**config.mk**
```make
export PLATFORM = asap7
export DESIGN_NAME = if_stage_flat
export DESIGN_NICKNAME = d
export VERILOG_FILES = /design/src/rtl/if_stage_pkg.sv /design/src/rtl/if_stage_if.sv /design/src/rtl/if_id_reg.sv /design/src/rtl/if_stage.sv /design/src/flat_wrapper.sv
export SDC_FILE = /design/constraint.sdc
export NUM_CORES = 1
export LEC_CHECK = 0
export BUFFER_PORTS_ARGS = -buffer_cell BUFx2_ASAP7_75t_R
export CAP_MARGIN = 40
export CELL_PAD_IN_SITES_DETAIL_PLACEMENT = 0
export CELL_PAD_IN_SITES_GLOBAL_PLACEMENT = 2
export CORE_UTILIZATION = 40
export CORNER = BC
export DETAILED_ROUTE_END_ITERATION = 8
export PLACE_DENSITY_LB_ADDON = 0.1
export SKIP_CTS_REPAIR_TIMING = 1
export SYNTH_ARGS = -nofsm -noshare
export SYNTH_HDL_FRONTEND = slang
export SYNTH_HIERARCHICAL = 1
export SYNTH_MINIMUM_KEEP_SIZE = 0
export SYNTH_SLANG_ARGS = --single-unit
```
**constraint.sdc**
```tcl
# times in ps, capacitances in fF
create_clock -name clk -period 720 [get_ports clk]
set_input_delay 108 -clock clk [delete_from_list [all_inputs] [get_ports clk]]
set_output_delay 108 -clock clk [all_outputs]
set_load 1 [all_outputs]
```
**src/rtl/if_stage_pkg.sv**
```systemverilog
// rtl/if_stage_pkg.sv - shared constants, FSM encoding and helpers for the fetch stage
package if_stage_pkg;

    localparam logic [31:0] NOP_INSTR_DEF = 32'h0000_0000;
    localparam logic [31:0] RESET_PC_DEF  = 32'h0000_0000;

    typedef enum logic [1:0] {
        ST_FETCH = 2'd0,
        ST_HOLD  = 2'd1,
        ST_DRAIN = 2'd2
    } fetch_state_e;

    function automatic logic [31:0] align_word(input logic [31:0] a);
        return {a[31:2], 2'b00};
    endfunction

endpackage

```
**src/rtl/if_stage_if.sv**
```systemverilog
// rtl/if_stage_if.sv - instruction-memory req/ready port
interface if_stage_if;
    logic        req;
    logic [31:0] addr;
    logic [31:0] rdata;
    logic        ready;

    modport master (output req, addr, input rdata, ready);
    modport slave  (input req, addr, output rdata, ready);
endinterface

```
**src/rtl/if_id_reg.sv**
```systemverilog
// rtl/if_id_reg.sv - IF/ID pipeline register with load, flush-to-bubble and hold
module if_id_reg
    import if_stage_pkg::*;
#(
    parameter logic [31:0] NOP_INSTR = NOP_INSTR_DEF
) (
    input  logic        clk,
    input  logic        rst_n,
    input  logic        load,
    input  logic        flush,
    input  logic [31:0] pc_d,
    input  logic [31:0] instr_d,
    output logic [31:0] pc_q,
    output logic [31:0] instr_q,
    output logic        valid_q
);

    // Flush leaves PC alone: ID ignores it when valid_q is low.
    always_ff @(posedge clk or negedge rst_n) begin
        if (!rst_n) begin
            pc_q    <= '0;
            instr_q <= NOP_INSTR;
            valid_q <= 1'b0;
        end else if (load) begin
            pc_q    <= pc_d;
            instr_q <= instr_d;
            valid_q <= 1'b1;
        end else if (flush) begin
            instr_q <= NOP_INSTR;
            valid_q <= 1'b0;
        end
    end

endmodule

```
**src/rtl/if_stage.sv**
```systemverilog
// rtl/if_stage.sv - instruction fetch: fetch PC, imem handshake FSM, redirect/stall handling
module if_stage
    import if_stage_pkg::*;
#(
    parameter logic [31:0] RESET_PC  = RESET_PC_DEF,
    parameter logic [31:0] NOP_INSTR = NOP_INSTR_DEF
) (
    input  logic               clk,
    input  logic               rst_n,
    input  logic               Stall,
    input  logic               PCsrc,
    input  logic               JUMP,
    input  logic [31:0]        NewPC,
    if_stage_if.master         imem,
    output logic [31:0]        PC,
    output logic [31:0]        INSTR,
    output logic               IF_valid
);

    fetch_state_e state;
    logic [31:0]  fetch_pc;
    logic [31:0]  redir_pc;
    logic [31:0]  buffer;

    logic        redirect;
    logic [31:0] target;
    logic [31:0] pc_plus4;
    logic        load;
    logic        flush;
    logic [31:0] load_instr;

    // A stalled branch has not left ID, so its redirect is not yet real.
    assign redirect = (PCsrc | JUMP) & ~Stall;
    assign target   = align_word(NewPC);
    assign pc_plus4 = fetch_pc + 32'd4;

    assign imem.req  = rst_n & (state != ST_HOLD);
    assign imem.addr = fetch_pc;

    always_comb begin
        load       = 1'b0;
        load_instr = imem.rdata;
        case (state)
            ST_FETCH: load = imem.ready & ~redirect & ~Stall;
            ST_HOLD: begin
                load       = ~redirect & ~Stall;
                load_instr = buffer;
            end
            default: load = 1'b0;
        endcase
        // Anything not loading while ID advances becomes a bubble, redirects included.
        flush = ~Stall & ~load;
    end

    always_ff @(posedge clk or negedge rst_n) begin
        if (!rst_n) begin
            state    <= ST_FETCH;
            fetch_pc <= align_word(RESET_PC);
            redir_pc <= align_word(RESET_PC);
            buffer   <= '0;
        end else begin
            case (state)
                ST_FETCH: begin
                    if (imem.ready) begin
                        if (redirect) begin
                            fetch_pc <= target;
                        end else if (Stall) begin
                            buffer <= imem.rdata;
                            state  <= ST_HOLD;
                        end else begin
                            fetch_pc <= pc_plus4;
                        end
                    end else if (redirect) begin
                        redir_pc <= target;
                        state    <= ST_DRAIN;
                    end
                end
                ST_HOLD: begin
                    if (redirect) begin
                        fetch_pc <= target;
                        state    <= ST_FETCH;
                    end else if (!Stall) begin
                        fetch_pc <= pc_plus4;
                        state    <= ST_FETCH;
                    end
                end
                ST_DRAIN: begin
                    // Outstanding request must complete before the new address goes out.
                    if (imem.ready) begin
                        fetch_pc <= redirect ? target : redir_pc;
                        state    <= ST_FETCH;
                    end else if (redirect) begin
                        redir_pc <= target;
                    end
                end
                default: state <= ST_FETCH;
            endcase
        end
    end

    if_id_reg #(.NOP_INSTR(NOP_INSTR)) u_if_id_reg (
        .clk     (clk),
        .rst_n   (rst_n),
        .load    (load),
        .flush   (flush),
        .pc_d    (pc_plus4),
        .instr_d (load_instr),
        .pc_q    (PC),
        .instr_q (INSTR),
        .valid_q (IF_valid)
    );

endmodule

```
**src/flat_wrapper.sv**
```systemverilog
// flat-port wrapper written by rule: the top's interface ports become plain ports
module if_stage_flat import if_stage_pkg::*;
#(
    parameter logic [31:0] RESET_PC  = RESET_PC_DEF,
    parameter logic [31:0] NOP_INSTR = NOP_INSTR_DEF
)
  (clk, rst_n, Stall, PCsrc, JUMP, NewPC, PC, INSTR, IF_valid, imem_req, imem_addr, imem_rdata, imem_ready);
  if_stage_if imem_i ();
  input  logic clk;
  input  logic rst_n;
  input  logic Stall;
  input  logic PCsrc;
  input  logic JUMP;
  input  logic [31:0] NewPC;
  output logic [31:0] PC;
  output logic [31:0] INSTR;
  output logic IF_valid;
  output wire logic [$bits(imem_i.req)-1:0] imem_req;
  output wire logic [$bits(imem_i.addr)-1:0] imem_addr;
  input wire logic [$bits(imem_i.rdata)-1:0] imem_rdata;
  input wire logic [$bits(imem_i.ready)-1:0] imem_ready;
  assign imem_req = imem_i.req;
  assign imem_addr = imem_i.addr;
  assign imem_i.rdata = imem_rdata;
  assign imem_i.ready = imem_ready;
  if_stage #(.RESET_PC(RESET_PC), .NOP_INSTR(NOP_INSTR)) u_core (.clk(clk), .rst_n(rst_n), .Stall(Stall), .PCsrc(PCsrc), .JUMP(JUMP), .NewPC(NewPC), .imem(imem_i), .PC(PC), .INSTR(INSTR), .IF_valid(IF_valid));
endmodule
```
==> results.rst, run 1 <==
.. list-table::
   :header-rows: 1

   * - Metric
     - Value
   * - Instance count of the mapped netlist
     - 911
   * - Number of remaining DRC errors
     - 0
   * - Fin worst setup slack
     - 364 ps
   * - Synthesized cell area
     - 130 um^2
   * - Total number of vias
     - 8,921
   * - Number of endpoints with negative hold slack in the final report
     - 0
   * - Number of input and output port buffers inserted
     - 165
   * - Vias in the first global route
     - 8,124
   * - Layout overhead on the synthesized area
     - 19.4%
   * - Number of maximum-capacitance constraint violations
     - 0
   * - Unique masters post-synth
     - 43
   * - Capturing element type of the critical path
     - flip-flop
   * - Standard cell core area
     - 320 um^2
   * - Kind of launch point of the worst setup path
     - flip-flop
   * - Total gr overflow
     - 0
   * - Final weighted congestion in routability-driven placement
     - 0.527
   * - Count of nets after finishing
     - 1,271
   * - Row Count
     - 66
   * - Leading post-synthesis cells by cell area
     - DFFASRHQNx1 (47%), AO21x1 (11%), NOR2x1 (7.2%)
   * - Sequential share of power
     - 0.392
   * - Source of the critical timing path
     - u_core/state[0]
   * - M2 Wirelength
     - 1170 um
   * - Maximum fanout along the worst path
     - 34
   * - Minimum hold slack
     - 38.7 ps
   * - GRT Resource Usage Total
     - 0.0834
   * - Final worst path period need
     - 356 ps
   * - Net switching share of the total power
     - 0.319
   * - Max-slew headroom at the worst pin
     - 0.435
   * - Dominant cell type by area after synthesis
     - DFFASRHQNx1
   * - Routed length on M4
     - 207 um
   * - Share of the synthesized area in compound gates (AO/OA/AOI/OAI)
     - 0.213
   * - Total I/O pin count
     - 168
   * - Synth top area share
     - 0.474
   * - Portion of total power attributed to combinational logic
     - 0.322
   * - Fin. max-slew vios
     - 0
   * - Width of the die
     - 20.1 um
   * - Path category of the worst min-delay check
     - reg -> reg
   * - Post-detailed-route count of antenna-violating nets
     - 0
   * - Maximum number of pins on one net before global-route repair
     - 96
   * - Slack of the worst reg-to-reg path
     - 364 ps
   * - Per-cell routed wire length
     - 2.06 um
   * - Die boundary height
     - 20.1 um
   * - Fraction of synthesis flops using an asynchronous set or reset pin
     - 1.00
   * - End point of the critical path
     - u_core/u_if_id_reg/instr_q[7]
   * - Area of the multi-input gates
     - 57.7 um^2
   * - Share of final-layout standard cells stronger than drive strength 1
     - 0.276
   * - Cell area power density
     - 7360 nW/um^2
   * - Count of clock tree sinks
     - 163
   * - TritonCTS clock tree
     - built
   * - Total power
     - 1.15 mW
   * - Critical Setup Path Class
     - reg -> reg
   * - Arrival time worst endpoint
     - 403 ps
   * - Top FF cell, synth
     - DFFASRHQNx1
   * - Starting density of the core
     - 0.407
   * - Fillers
     - 1,817
   * - Worst setup skew after layout
     - 4.14 ps
   * - F_max
     - 2810 MHz
   * - Proportion of synthesized chip area in sequential cells
     - 0.474
   * - Setup repair after global routing missed its margin
     - no
   * - Worst R2R Start
     - u_core/state[0]
   * - Final setup violation count
     - 0
   * - Warnings, synthesis
     - 34
   * - Setup slack at placement
     - 320 ps
   * - Result of the run
     - complete, no violations
   * - Switching component of the power
     - 366 uW
   * - Tcrit/Tclk final
     - 0.494
   * - Standby leakage power
     - 71.9 nW
   * - Share of the core filled with cells
     - 0.486
   * - Clk root buf
     - BUFx4
   * - Routed wire length on M3
     - 1300 um
   * - Endpoint of the worst register-to-register path
     - u_core/u_if_id_reg/instr_q[7]
   * - 1st-pass router iterations
     - 4
   * - Transition time of the tightest slew-check pin
     - 181 ps
   * - Clock Path Buffers
     - 2
   * - Iter 0 DRT Violations
     - 153
   * - Critical path data required time
     - 767 ps
   * - Number of buffers added by the clock tree synthesis step
     - 17
   * - Combinational family with the most area after synthesis
     - compound AO/OA/AOI/OAI gates
   * - Wire length of the first global-routing pass
     - 4280 um
   * - Max H-tree Level
     - 4
   * - Part of the total power dissipated in the clock network
     - 0.287
   * - Max rail drop VDD
     - 2.11 mV
   * - Area share of xor/xnor cells in the synthesized design
     - 0.0209
   * - Worst-Skew Late Latency
     - 63 ps
   * - Sum of net half-perimeters after detailed placement
     - 1910 um
   * - Post-route setup TNS
     - 0 ps
   * - Antenna diodes
     - 0
   * - Avg Inst Size Synth
     - 0.143 um^2
   * - CTS clock-pin slew for the worst setup and hold paths
     - 12 ps
   * - Adder-cell share of the synthesized area
     - 0
   * - Wire length after detailed routing
     - 2760 um
   * - #FFs+latches synth
     - 163
   * - Internal power consumption
     - 780 uW
   * - Worst reg2reg path depth
     - 5
   * - Sequential cell area
     - 61.8 um^2
   * - Die area
     - 402 um^2
   * - Drt via density
     - 6.64
   * - Post-synthesis simple-gate area fraction
     - 0.206
## kinds of logic after synthesis
group / after synthesis
xor gates and xnor gates: 17
DFF: 163
and+or+nand+nor: 273
other: 2
AOI/OAI and AO/OA: 265
buffers and inverters: 191
## synthesized netlist by cell type, types with 10 or more instances
master / number
AO21x1: 169
DFFASRHQNx1: 163
INVx1: 126
NOR2x1: 108
AND2x2: 54
BUFx2: 47
NOR3x1: 36
NAND2x1: 21
OR3x1: 21
XNOR2x2: 16
OA21x2: 14
AOI221x1: 12
AO221x1: 11
AOI21x1: 10
OA211x2: 10
OR2x2: 10
## cell usage in the layout (no fill, tap or decap), types with 20 or more instances in the layout
| cell | count |
|---|---|
| DFFASRHQNx1 | 163 |
| BUFx2 | 168 |
| OR3x1 | 21 |
| INVx1 | 126 |
| AND2x2 | 54 |
| AO21x1 | 169 |
| NOR3x1 | 36 |
| TIEHIx1 | 163 |
| NOR2x1 | 106 |
| NAND2x1 | 20 |
## layout make-up
class	count	area share
clock buffers	29	0.0344
clock inverters	1	0.000468
inverters	127	0.0358
multi-input cells	555	0.370
flip-flops and latches	163	0.397
well taps	132	0.0247
tie cells	163	0.0458
repair buffers	174	0.0918
## critical path, stage by stage (launching register included)
cell and delay, ps:
DFFASRHQNx1 72, NAND2x1 37, AND4x2 81, NOR2x2 93, NOR3x1 17, AO21x1 15
## how the worst min path moves through the flow
stage          depth (start not counted)                    endpoint                       start  slack, ps
2_1_floorplan                          1  u_core/u_if_id_reg/valid_q  u_core/u_if_id_reg/valid_q         37
3_3_place_gp                           1  u_core/u_if_id_reg/valid_q  u_core/u_if_id_reg/valid_q         38
6_report                               1         u_core/imem.addr[0]         u_core/imem.addr[0]         39
3_5_place_dp                           1         u_core/imem.addr[1]         u_core/imem.addr[1]         39
4_1_cts                                1         u_core/imem.addr[1]          u_core/redir_pc[1]         38
5_1_grt                                1         u_core/imem.addr[1]          u_core/redir_pc[1]         39
## sequential cells by signal, summed over array words and instances, names as in the netlist
register                    count
u_core/u_if_id_reg/instr_q     32
u_core/redir_pc                32
u_core/u_if_id_reg/valid_q      1
u_core/u_if_id_reg/pc_q        32
u_core/buffer                  32
u_core/state                    2
u_core/imem.addr               32
## routing by layer
layer	global-route usage	vias to the layer above	part of all wire
M7	0	-	0
M6	0	0	0
M5	0.0253	0	0.032
M4	0.0297	100	0.075
M3	0.161	385	0.47
M2	0.194	5020	0.42
M1	-	3416	-
## stage by stage
stage / instance area, um^2 / instances
6_report: 156 / 1344
2_1_floorplan: 137 / 1072
4_1_cts: 156 / 1344
3_5_place_dp: 150 / 1314
5_1_grt: 156 / 1344
3_3_place_gp: 148 / 1308
## power groups by stage
stage               logic, mW  registers, mW  clock network, mW
global placement        0.367          0.454                  0
CTS                     0.372          0.449              0.335
detailed placement      0.371          0.455                  0
global route            0.389          0.454              0.344
finish                  0.369          0.449              0.329
floorplan               0.289          0.441                  0
Note: power is estimated with default switching activity, not from simulation.
==> run 2: changes to the inputs <==
--- a/config.mk
+++ b/config.mk
@@ -9,7 +9,7 @@
 export CAP_MARGIN = 40
 export CELL_PAD_IN_SITES_DETAIL_PLACEMENT = 0
 export CELL_PAD_IN_SITES_GLOBAL_PLACEMENT = 2
-export CORE_UTILIZATION = 40
+export CORE_UTILIZATION = 35
 export CORNER = BC
 export DETAILED_ROUTE_END_ITERATION = 8
 export PLACE_DENSITY_LB_ADDON = 0.1
==> constraint.sdc (replaced) <==
# times in ps, capacitances in fF
create_clock -name clk -period 290 [get_ports clk]
set_input_delay 43.5 -clock clk [delete_from_list [all_inputs] [get_ports clk]]
set_output_delay 43.5 -clock clk [all_outputs]
set_load 1 [all_outputs]
==> results.rst, run 2 (same netlist as run 1, synthesis figures left out) <==
.. list-table::
   :header-rows: 1

   * - Metric
     - Value
   * - Vias in the first global route
     - 8,419 (+3.6%)
   * - Row Count
     - 71 (+7.6%)
   * - Worst-Skew Late Latency
     - 65 ps (+2 ps)
   * - Routed wire length on M3
     - 1430 um (+10%)
   * - Die boundary height
     - 21.3 um (+6.2%)
   * - Die area
     - 454 um^2 (+13%)
   * - Per-cell routed wire length
     - 2.09 um (+1.6%)
   * - Most frequent cells in the layout
     - BUFx2 (231), AO21x1 (169), DFFASRHQNx1 (163), TIEHIx1 (163), INVx1 (126)
   * - Maximum number of pins on one net before global-route repair
     - 75 (-22%)
   * - Number of endpoints with negative hold slack in the final report
     - 0 (unchanged)
   * - Worst reg2reg path depth
     - 8 (+3)
   * - Final weighted congestion in routability-driven placement
     - 0.522 (-0.95%)
   * - Standard cell core area
     - 370 um^2 (+15%)
   * - Total power
     - 2.90 mW (+150%)
   * - Area of the multi-input gates
     - 57.7 um^2 (unchanged)
   * - Cell area power density
     - 17,800 nW/um^2 (+140%)
   * - Tcrit/Tclk final
     - 0.922
   * - Number of buffers added by the clock tree synthesis step
     - 17 (unchanged)
   * - Max rail drop VDD
     - 5.57 mV (+160%)
   * - Total gr overflow
     - 0 (unchanged)
   * - Post-detailed-route count of antenna-violating nets
     - 0 (unchanged)
   * - Crit path cell chain
     - BUFx3, NAND2x2, AND2x2, BUFx2
   * - Count of clock tree sinks
     - 163 (unchanged)
   * - Share of final-layout standard cells stronger than drive strength 1
     - 0.327 (+0.0511)
   * - CTS clock-pin slew for the worst setup and hold paths
     - 14 ps (+2 ps)
   * - Post-route setup TNS
     - 0 ps (unchanged)
   * - Width of the die
     - 21.3 um (+6.2%)
   * - Setup repair after global routing missed its margin
     - no
   * - Drt via density
     - 6.45 (-2.8%)
   * - Path category of the worst min-delay check
     - in -> reg
   * - Number of input and output port buffers inserted
     - 165 (unchanged)
   * - Number of placed instances with taps included
     - 1,348 (+2.6%)
   * - Wire length after detailed routing
     - 3020 um (+9.3%)
   * - Count of nets after finishing
     - 1,361 (+7.1%)
   * - Stage delay of the slowest cell on the critical path
     - 56 ps (-36 ps)
   * - Number of cells on the worst hold path
     - 3 (+2)
   * - Clock Path Buffers
     - 2 (unchanged)
   * - Capturing element type of the critical path
     - output port
   * - Non-filler cells in the finished layout
     - 1,446 (+7.6%)
   * - Worst setup skew after layout
     - 5.27 ps (+1.13 ps)
   * - Fin. max-slew vios
     - 0 (unchanged)
   * - Iter 0 DRT Violations
     - 206 (+35%)
   * - Critical path data required time
     - 247 ps (-521 ps)
   * - Final setup violation count
     - 0 (unchanged)
   * - Arrival time worst endpoint
     - 224 ps (-179 ps)
   * - Starting density of the core
     - 0.353 (-0.0541)
   * - Maximum fanout along the worst path
     - 20 (-41%)
   * - Antenna diodes
     - 0 (unchanged)
   * - Most common library cell in the layout ignoring fill and taps
     - BUFx2
   * - Clk root buf
     - BUFx4
   * - GRT Resource Usage Total
     - 0.0794 (-0.00401)
   * - TritonCTS clock tree
     - built
   * - Sequential cell area
     - 61.8 um^2 (unchanged)
   * - Critical Setup Path Class
     - reg -> out
   * - Fillers
     - 1,984 (+9.2%)
   * - M2 Wirelength
     - 1300 um (+11%)
   * - Final worst path period need
     - 268 ps
   * - Standby leakage power
     - 76.6 nW (+6.5%)
   * - Max-slew headroom at the worst pin
     - 0.633 (+0.198)
   * - Slowest-stage cell, CP
     - DFFASRHQNx1
   * - Share of the core filled with cells
     - 0.440 (-0.0457)
   * - Total I/O pin count
     - 168 (unchanged)
   * - Kind of launch point of the worst setup path
     - flip-flop
   * - Result of the run
     - complete, no violations
   * - Max H-tree Level
     - 4 (unchanged)
   * - Transition time of the tightest slew-check pin
     - 117 ps (-63.4 ps)
   * - Number of maximum-capacitance constraint violations
     - 0 (unchanged)
   * - Routed length on M4
     - 185 um (-11%)
   * - Total number of vias
     - 9,331 (+4.6%)
   * - Sum of net half-perimeters after detailed placement
     - 2110 um (+11%)
   * - 1st-pass router iterations
     - 3 (-1)
   * - Wire length of the first global-routing pass
     - 4560 um (+6.6%)
   * - Layout overhead on the synthesized area
     - 24.7%
   * - F_max
     - 3740 MHz
   * - Number of remaining DRC errors
     - 0 (unchanged)
## run 2: power by group
group	switching, mW	leakage, nW	internal, mW
Sequential	0.143	18.4	0.949
Combinational	0.466	53.1	0.511
Clock	0.332	5.11	0.498
Total	0.941	76.6	1.96
## run 2: per-layer routing
layer  vias up  track usage  part of all wire
M5           0       0.0233             0.032
M4         101       0.0274             0.061
M7           -            0                 0
M3         361        0.154              0.47
M2        5271        0.186              0.43
M6           0            0                 0
M1        3598            -                 -
## run 2: area by class of cell
| type | count | area share |
|---|---|---|
| timing repair buffer | 264 | 0.128 |
| inverter | 127 | 0.0342 |
| multi-input combinational | 555 | 0.354 |
| tap | 142 | 0.0254 |
| clock buffer | 27 | 0.0316 |
| sequential | 163 | 0.380 |
| tie | 163 | 0.0438 |
| clock inverter | 5 | 0.00251 |
## run 2: path summary, 6_finish.rpt
kind                                startpoint  slack, ps                          end
min reg2reg                u_core/imem.addr[0]         39          u_core/imem.addr[0]
max in group asynchronous                rst_n        228   u_core/u_if_id_reg/pc_q[7]
max                            u_core/state[1]         22                     imem_req
min in group asynchronous                rst_n         15             u_core/buffer[5]
max reg2reg                u_core/imem.addr[8]         31  u_core/u_if_id_reg/pc_q[31]
min                                   NewPC[2]          4           u_core/redir_pc[2]
## run 2: critical path, delay by kind of cell, from the launching register on
family | cells | cell delay (ps)
buf+inv | 2 | 37
flops | 1 | 56
simple gates | 2 | 60
## run 2: per-stage QoR
step	hold WS [ps]	worst slack (ps)	instance area, um^2
5_1_grt	0.329	12.2	163
3_5_place_dp	38.7	35.3	152
6_report	4.08	22.5	163
2_1_floorplan	26.6	44.5	137
4_1_cts	-21.8	-1.60	158
3_3_place_gp	38.8	34.9	152
==> run 3: changes to the inputs <==
--- a/config.mk
+++ b/config.mk
@@ -9,13 +9,11 @@
 export CAP_MARGIN = 40
 export CELL_PAD_IN_SITES_DETAIL_PLACEMENT = 0
 export CELL_PAD_IN_SITES_GLOBAL_PLACEMENT = 2
-export CORE_UTILIZATION = 35
+export CORE_UTILIZATION = 34
 export CORNER = BC
 export DETAILED_ROUTE_END_ITERATION = 8
 export PLACE_DENSITY_LB_ADDON = 0.1
 export SKIP_CTS_REPAIR_TIMING = 1
 export SYNTH_ARGS = -nofsm -noshare
 export SYNTH_HDL_FRONTEND = slang
-export SYNTH_HIERARCHICAL = 1
-export SYNTH_MINIMUM_KEEP_SIZE = 0
 export SYNTH_SLANG_ARGS = --single-unit
==> results.rst, run 3 <==
.. list-table::
   :header-rows: 1

   * - Metric
     - Value
   * - Path category of the worst min-delay check
     - in -> reg
   * - TritonCTS clock tree
     - built
   * - Number of maximum-capacitance constraint violations
     - 0 (unchanged)
   * - Proportion of synthesized chip area in sequential cells
     - 0.499 (+0.0257)
   * - Standard cell core area
     - 359 um^2 (-2.8%)
   * - Final weighted congestion in routability-driven placement
     - 0.548 (+5.1%)
   * - Unique masters post-synth
     - 35 (-19%)
   * - GRT Resource Usage Total
     - 0.0843 (+0.00492)
   * - Leading post-synthesis cells by cell area
     - DFFASRHQNx1 (50%), AO21x1 (9.6%), NOR2x1 (7.6%)
   * - Sum of net half-perimeters after detailed placement
     - 2200 um (+4.2%)
   * - Clk root buf
     - BUFx4
   * - Setup repair after global routing missed its margin
     - no
   * - Total I/O pin count
     - 168 (unchanged)
   * - Instance count of the mapped netlist
     - 866 (-4.9%)
   * - Synthesized cell area
     - 124 um^2 (-5.2%)
   * - Wire length of the first global-routing pass
     - 4590 um (+0.72%)
   * - Layout overhead on the synthesized area
     - 25.8%
   * - Final setup violation count
     - 0 (unchanged)
   * - Result of the run
     - complete, no violations
   * - Vias in the first global route
     - 8,036 (-4.5%)
   * - Minimum hold slack
     - 4.35 ps (+0.266 ps)
   * - Tcrit/Tclk final
     - 0.910 (-0.0124)
   * - Starting density of the core
     - 0.344 (-0.00858)
   * - Cell area power density
     - 18,900 nW/um^2 (+6.1%)
   * - Synth top cells by count
     - DFFASRHQNx1 (163), AO21x1 (136), INVx1 (113)
   * - 1st-pass router iterations
     - 4 (+1)
   * - Worst reg2reg path depth
     - 6 (-2)
   * - Worst R2R Start
     - u_core.imem.addr[4]
   * - Kind of launch point of the worst setup path
     - flip-flop
   * - Fraction of synthesis flops using an asynchronous set or reset pin
     - 1.00 (unchanged)
   * - Post-detailed-route count of antenna-violating nets
     - 0 (unchanged)
   * - Number of input and output port buffers inserted
     - 165 (unchanged)
   * - Worst-Skew Late Latency
     - 64 ps (about the same)
   * - Endpoint of the worst register-to-register path
     - u_core.imem.addr[20]
   * - Maximum number of pins on one net before global-route repair
     - 100 (+33%)
   * - Source of the critical timing path
     - u_core.imem.addr[4]
   * - Max H-tree Level
     - 4 (unchanged)
   * - Max rail drop VDD
     - 4.45 mV (-20%)
   * - F_max
     - 3790 MHz (+1.4%)
   * - Die area
     - 444 um^2 (-2.1%)
   * - Standby leakage power
     - 70.9 nW (-7.4%)
   * - Arrival time worst endpoint
     - 313 ps (+89 ps)
   * - Most frequent cells in the layout
     - BUFx2 (235), DFFASRHQNx1 (163), TIEHIx1 (163), AO21x1 (136), INVx1 (113)
   * - Maximum fanout along the worst path
     - 11 (-45%)
   * - Critical path data required time
     - 339 ps (+92 ps)
   * - Wire length after detailed routing
     - 3060 um (+1.3%)
   * - Clock Path Buffers
     - 2 (unchanged)
   * - End point of the critical path
     - u_core.imem.addr[20]
   * - Fin. max-slew vios
     - 0 (unchanged)
   * - Number of buffers added by the clock tree synthesis step
     - 17 (unchanged)
   * - Total number of vias
     - 9,174 (-1.7%)
   * - Worst setup skew after layout
     - 4.33 ps (-0.931 ps)
   * - Iter 0 DRT Violations
     - 186 (-9.7%)
   * - Warnings, synthesis
     - 1 (-97%)
   * - Total gr overflow
     - 0 (unchanged)
   * - Drt via density
     - 6.54 (+1.4%)
   * - CTS clock-pin slew for the worst setup and hold paths
     - 16 ps (+2 ps)
   * - Synth top area share
     - 0.499 (+0.0257)
   * - #FFs+latches synth
     - 163 (unchanged)
   * - Antenna diodes
     - 0 (unchanged)
   * - Count of nets after finishing
     - 1,320 (-3.0%)
   * - Max-slew headroom at the worst pin
     - 0.517 (-0.116)
   * - Most common library cell in the layout ignoring fill and taps
     - BUFx2
   * - Row Count
     - 70 (-1.4%)
   * - Width of the die
     - 21.1 um (-1.1%)
   * - Slowest-stage cell, CP
     - OR5x1
   * - Stage delay of the slowest cell on the critical path
     - 63 ps (+7 ps)
   * - Dominant cell type by area after synthesis
     - DFFASRHQNx1
   * - Share of final-layout standard cells stronger than drive strength 1
     - 0.307 (-0.0208)
   * - Final worst path period need
     - 264 ps (-3.61 ps)
   * - Transition time of the tightest slew-check pin
     - 155 ps (+37.2 ps)
   * - Share of the core filled with cells
     - 0.433 (-0.00713)
   * - Per-cell routed wire length
     - 2.18 um (+4.4%)
   * - Count of clock tree sinks
     - 163 (unchanged)
   * - Top FF cell, synth
     - DFFASRHQNx1
   * - Capturing element type of the critical path
     - flip-flop
   * - Number of endpoints with negative hold slack in the final report
     - 0 (unchanged)
   * - Most numerous cell in the Yosys netlist
     - DFFASRHQNx1
   * - Die boundary height
     - 21.1 um (-1.1%)
   * - Number of remaining DRC errors
     - 0 (unchanged)
   * - Total power
     - 2.94 mW (+1.5%)
   * - Crit path cell chain
     - OR4x2, OR5x1, BUFx3, OR3x2, AOI21x1, AO221x1
   * - Slack of the worst reg-to-reg path
     - 26 ps (-5 ps)
   * - Avg Inst Size Synth
     - 0.143 um^2 (-0.22%)
   * - Critical Setup Path Class
     - reg -> reg
run 3: cell count changes after synthesis, moves of 15 or more:
cell	change
NOR3x1	-35
AO21x1	-33
AO22x1	+32
AND2x2	-27
OR3x1	+19
OA21x2	+15
run 3: cells by family after synthesis:
kind of cell | Yosys count | share of synthesized area
AOI/OAI and AO/OA | 262 | 0.221
and+or+nand+nor | 253 | 0.185
buffers and inverters | 175 | 0.0790
DFF | 163 | 0.499
xor gates and xnor gates | 12 | 0.0157
other | 1 | 0.000354
run 3: routing by layer:
layer	vias to the layer above	routed length (um)	part of all wire	global-route usage
M1	3497	-	-	-
M2	5214	1330	0.43	0.202
M3	352	1440	0.47	0.162
M4	111	193	0.063	0.0277
M5	0	95	0.031	0.0225
M6	0	0	0	0
M7	-	0	0	0
run 3: where the power goes:
| part | total, mW | internal, mW | leakage [nW] | switching (mW) |
|---|---|---|---|---|
| Clock | 0.780 | 0.431 | 4.70 | 0.349 |
| Combinational | 1.02 | 0.530 | 47.7 | 0.486 |
| Sequential | 1.14 | 0.993 | 18.5 | 0.151 |
run 3: worst min path at each step:
stage | start | slack [ps] | cells after the start | endpoint
3_5_place_dp | u_core.u_if_id_reg.pc_q[19] | 39 | 1 | u_core.u_if_id_reg.pc_q[19]
6_report | imem_rdata[4] | 4 | 3 | u_core.buffer[4]
4_1_cts | rst_n | -12 | 2 | u_core.u_if_id_reg.instr_q[24]
5_1_grt | NewPC[5] | -0.2 | 3 | u_core.redir_pc[5]
2_1_floorplan | rst_n | 27 | 0 | u_core.buffer[0]
3_3_place_gp | u_core.u_if_id_reg.pc_q[16] | 38 | 1 | u_core.u_if_id_reg.pc_q[16]
run 3: final cells by class:
class / instances / area [um^2]
Clock buffer: 21 / 4.24
Sequential cell: 163 / 61.8
Fill cell: 1976 / 204
Multi-Input combinational cell: 527 / 52.2
Tie cell: 163 / 7.13
Tap cell: 140 / 4.08
Timing Repair Buffer: 265 / 20.3
Inverter: 113 / 4.94
Clock inverter: 10 / 0.875
run 3: worst max-delay path, delay by kind of cell (launching register included):
family,cells,cell delay (ps)
AND/OR/NAND/NOR,3,133
AO/OA/AOI/OAI,2,30
flip-flops,1,51
buffers and inverters,1,30
run 3: stage by stage:
step	area (um^2)	worst slack, ps	setup TNS (ps)	cells
after global placement	145	31.6	0	1298
final	156	26.1	0	1402
after detailed placement	145	29.8	0	1299
after floorplan	131	61.0	0	1028
after CTS	150	-6.59	-6.59	1330
after global routing	156	19.8	0	1402
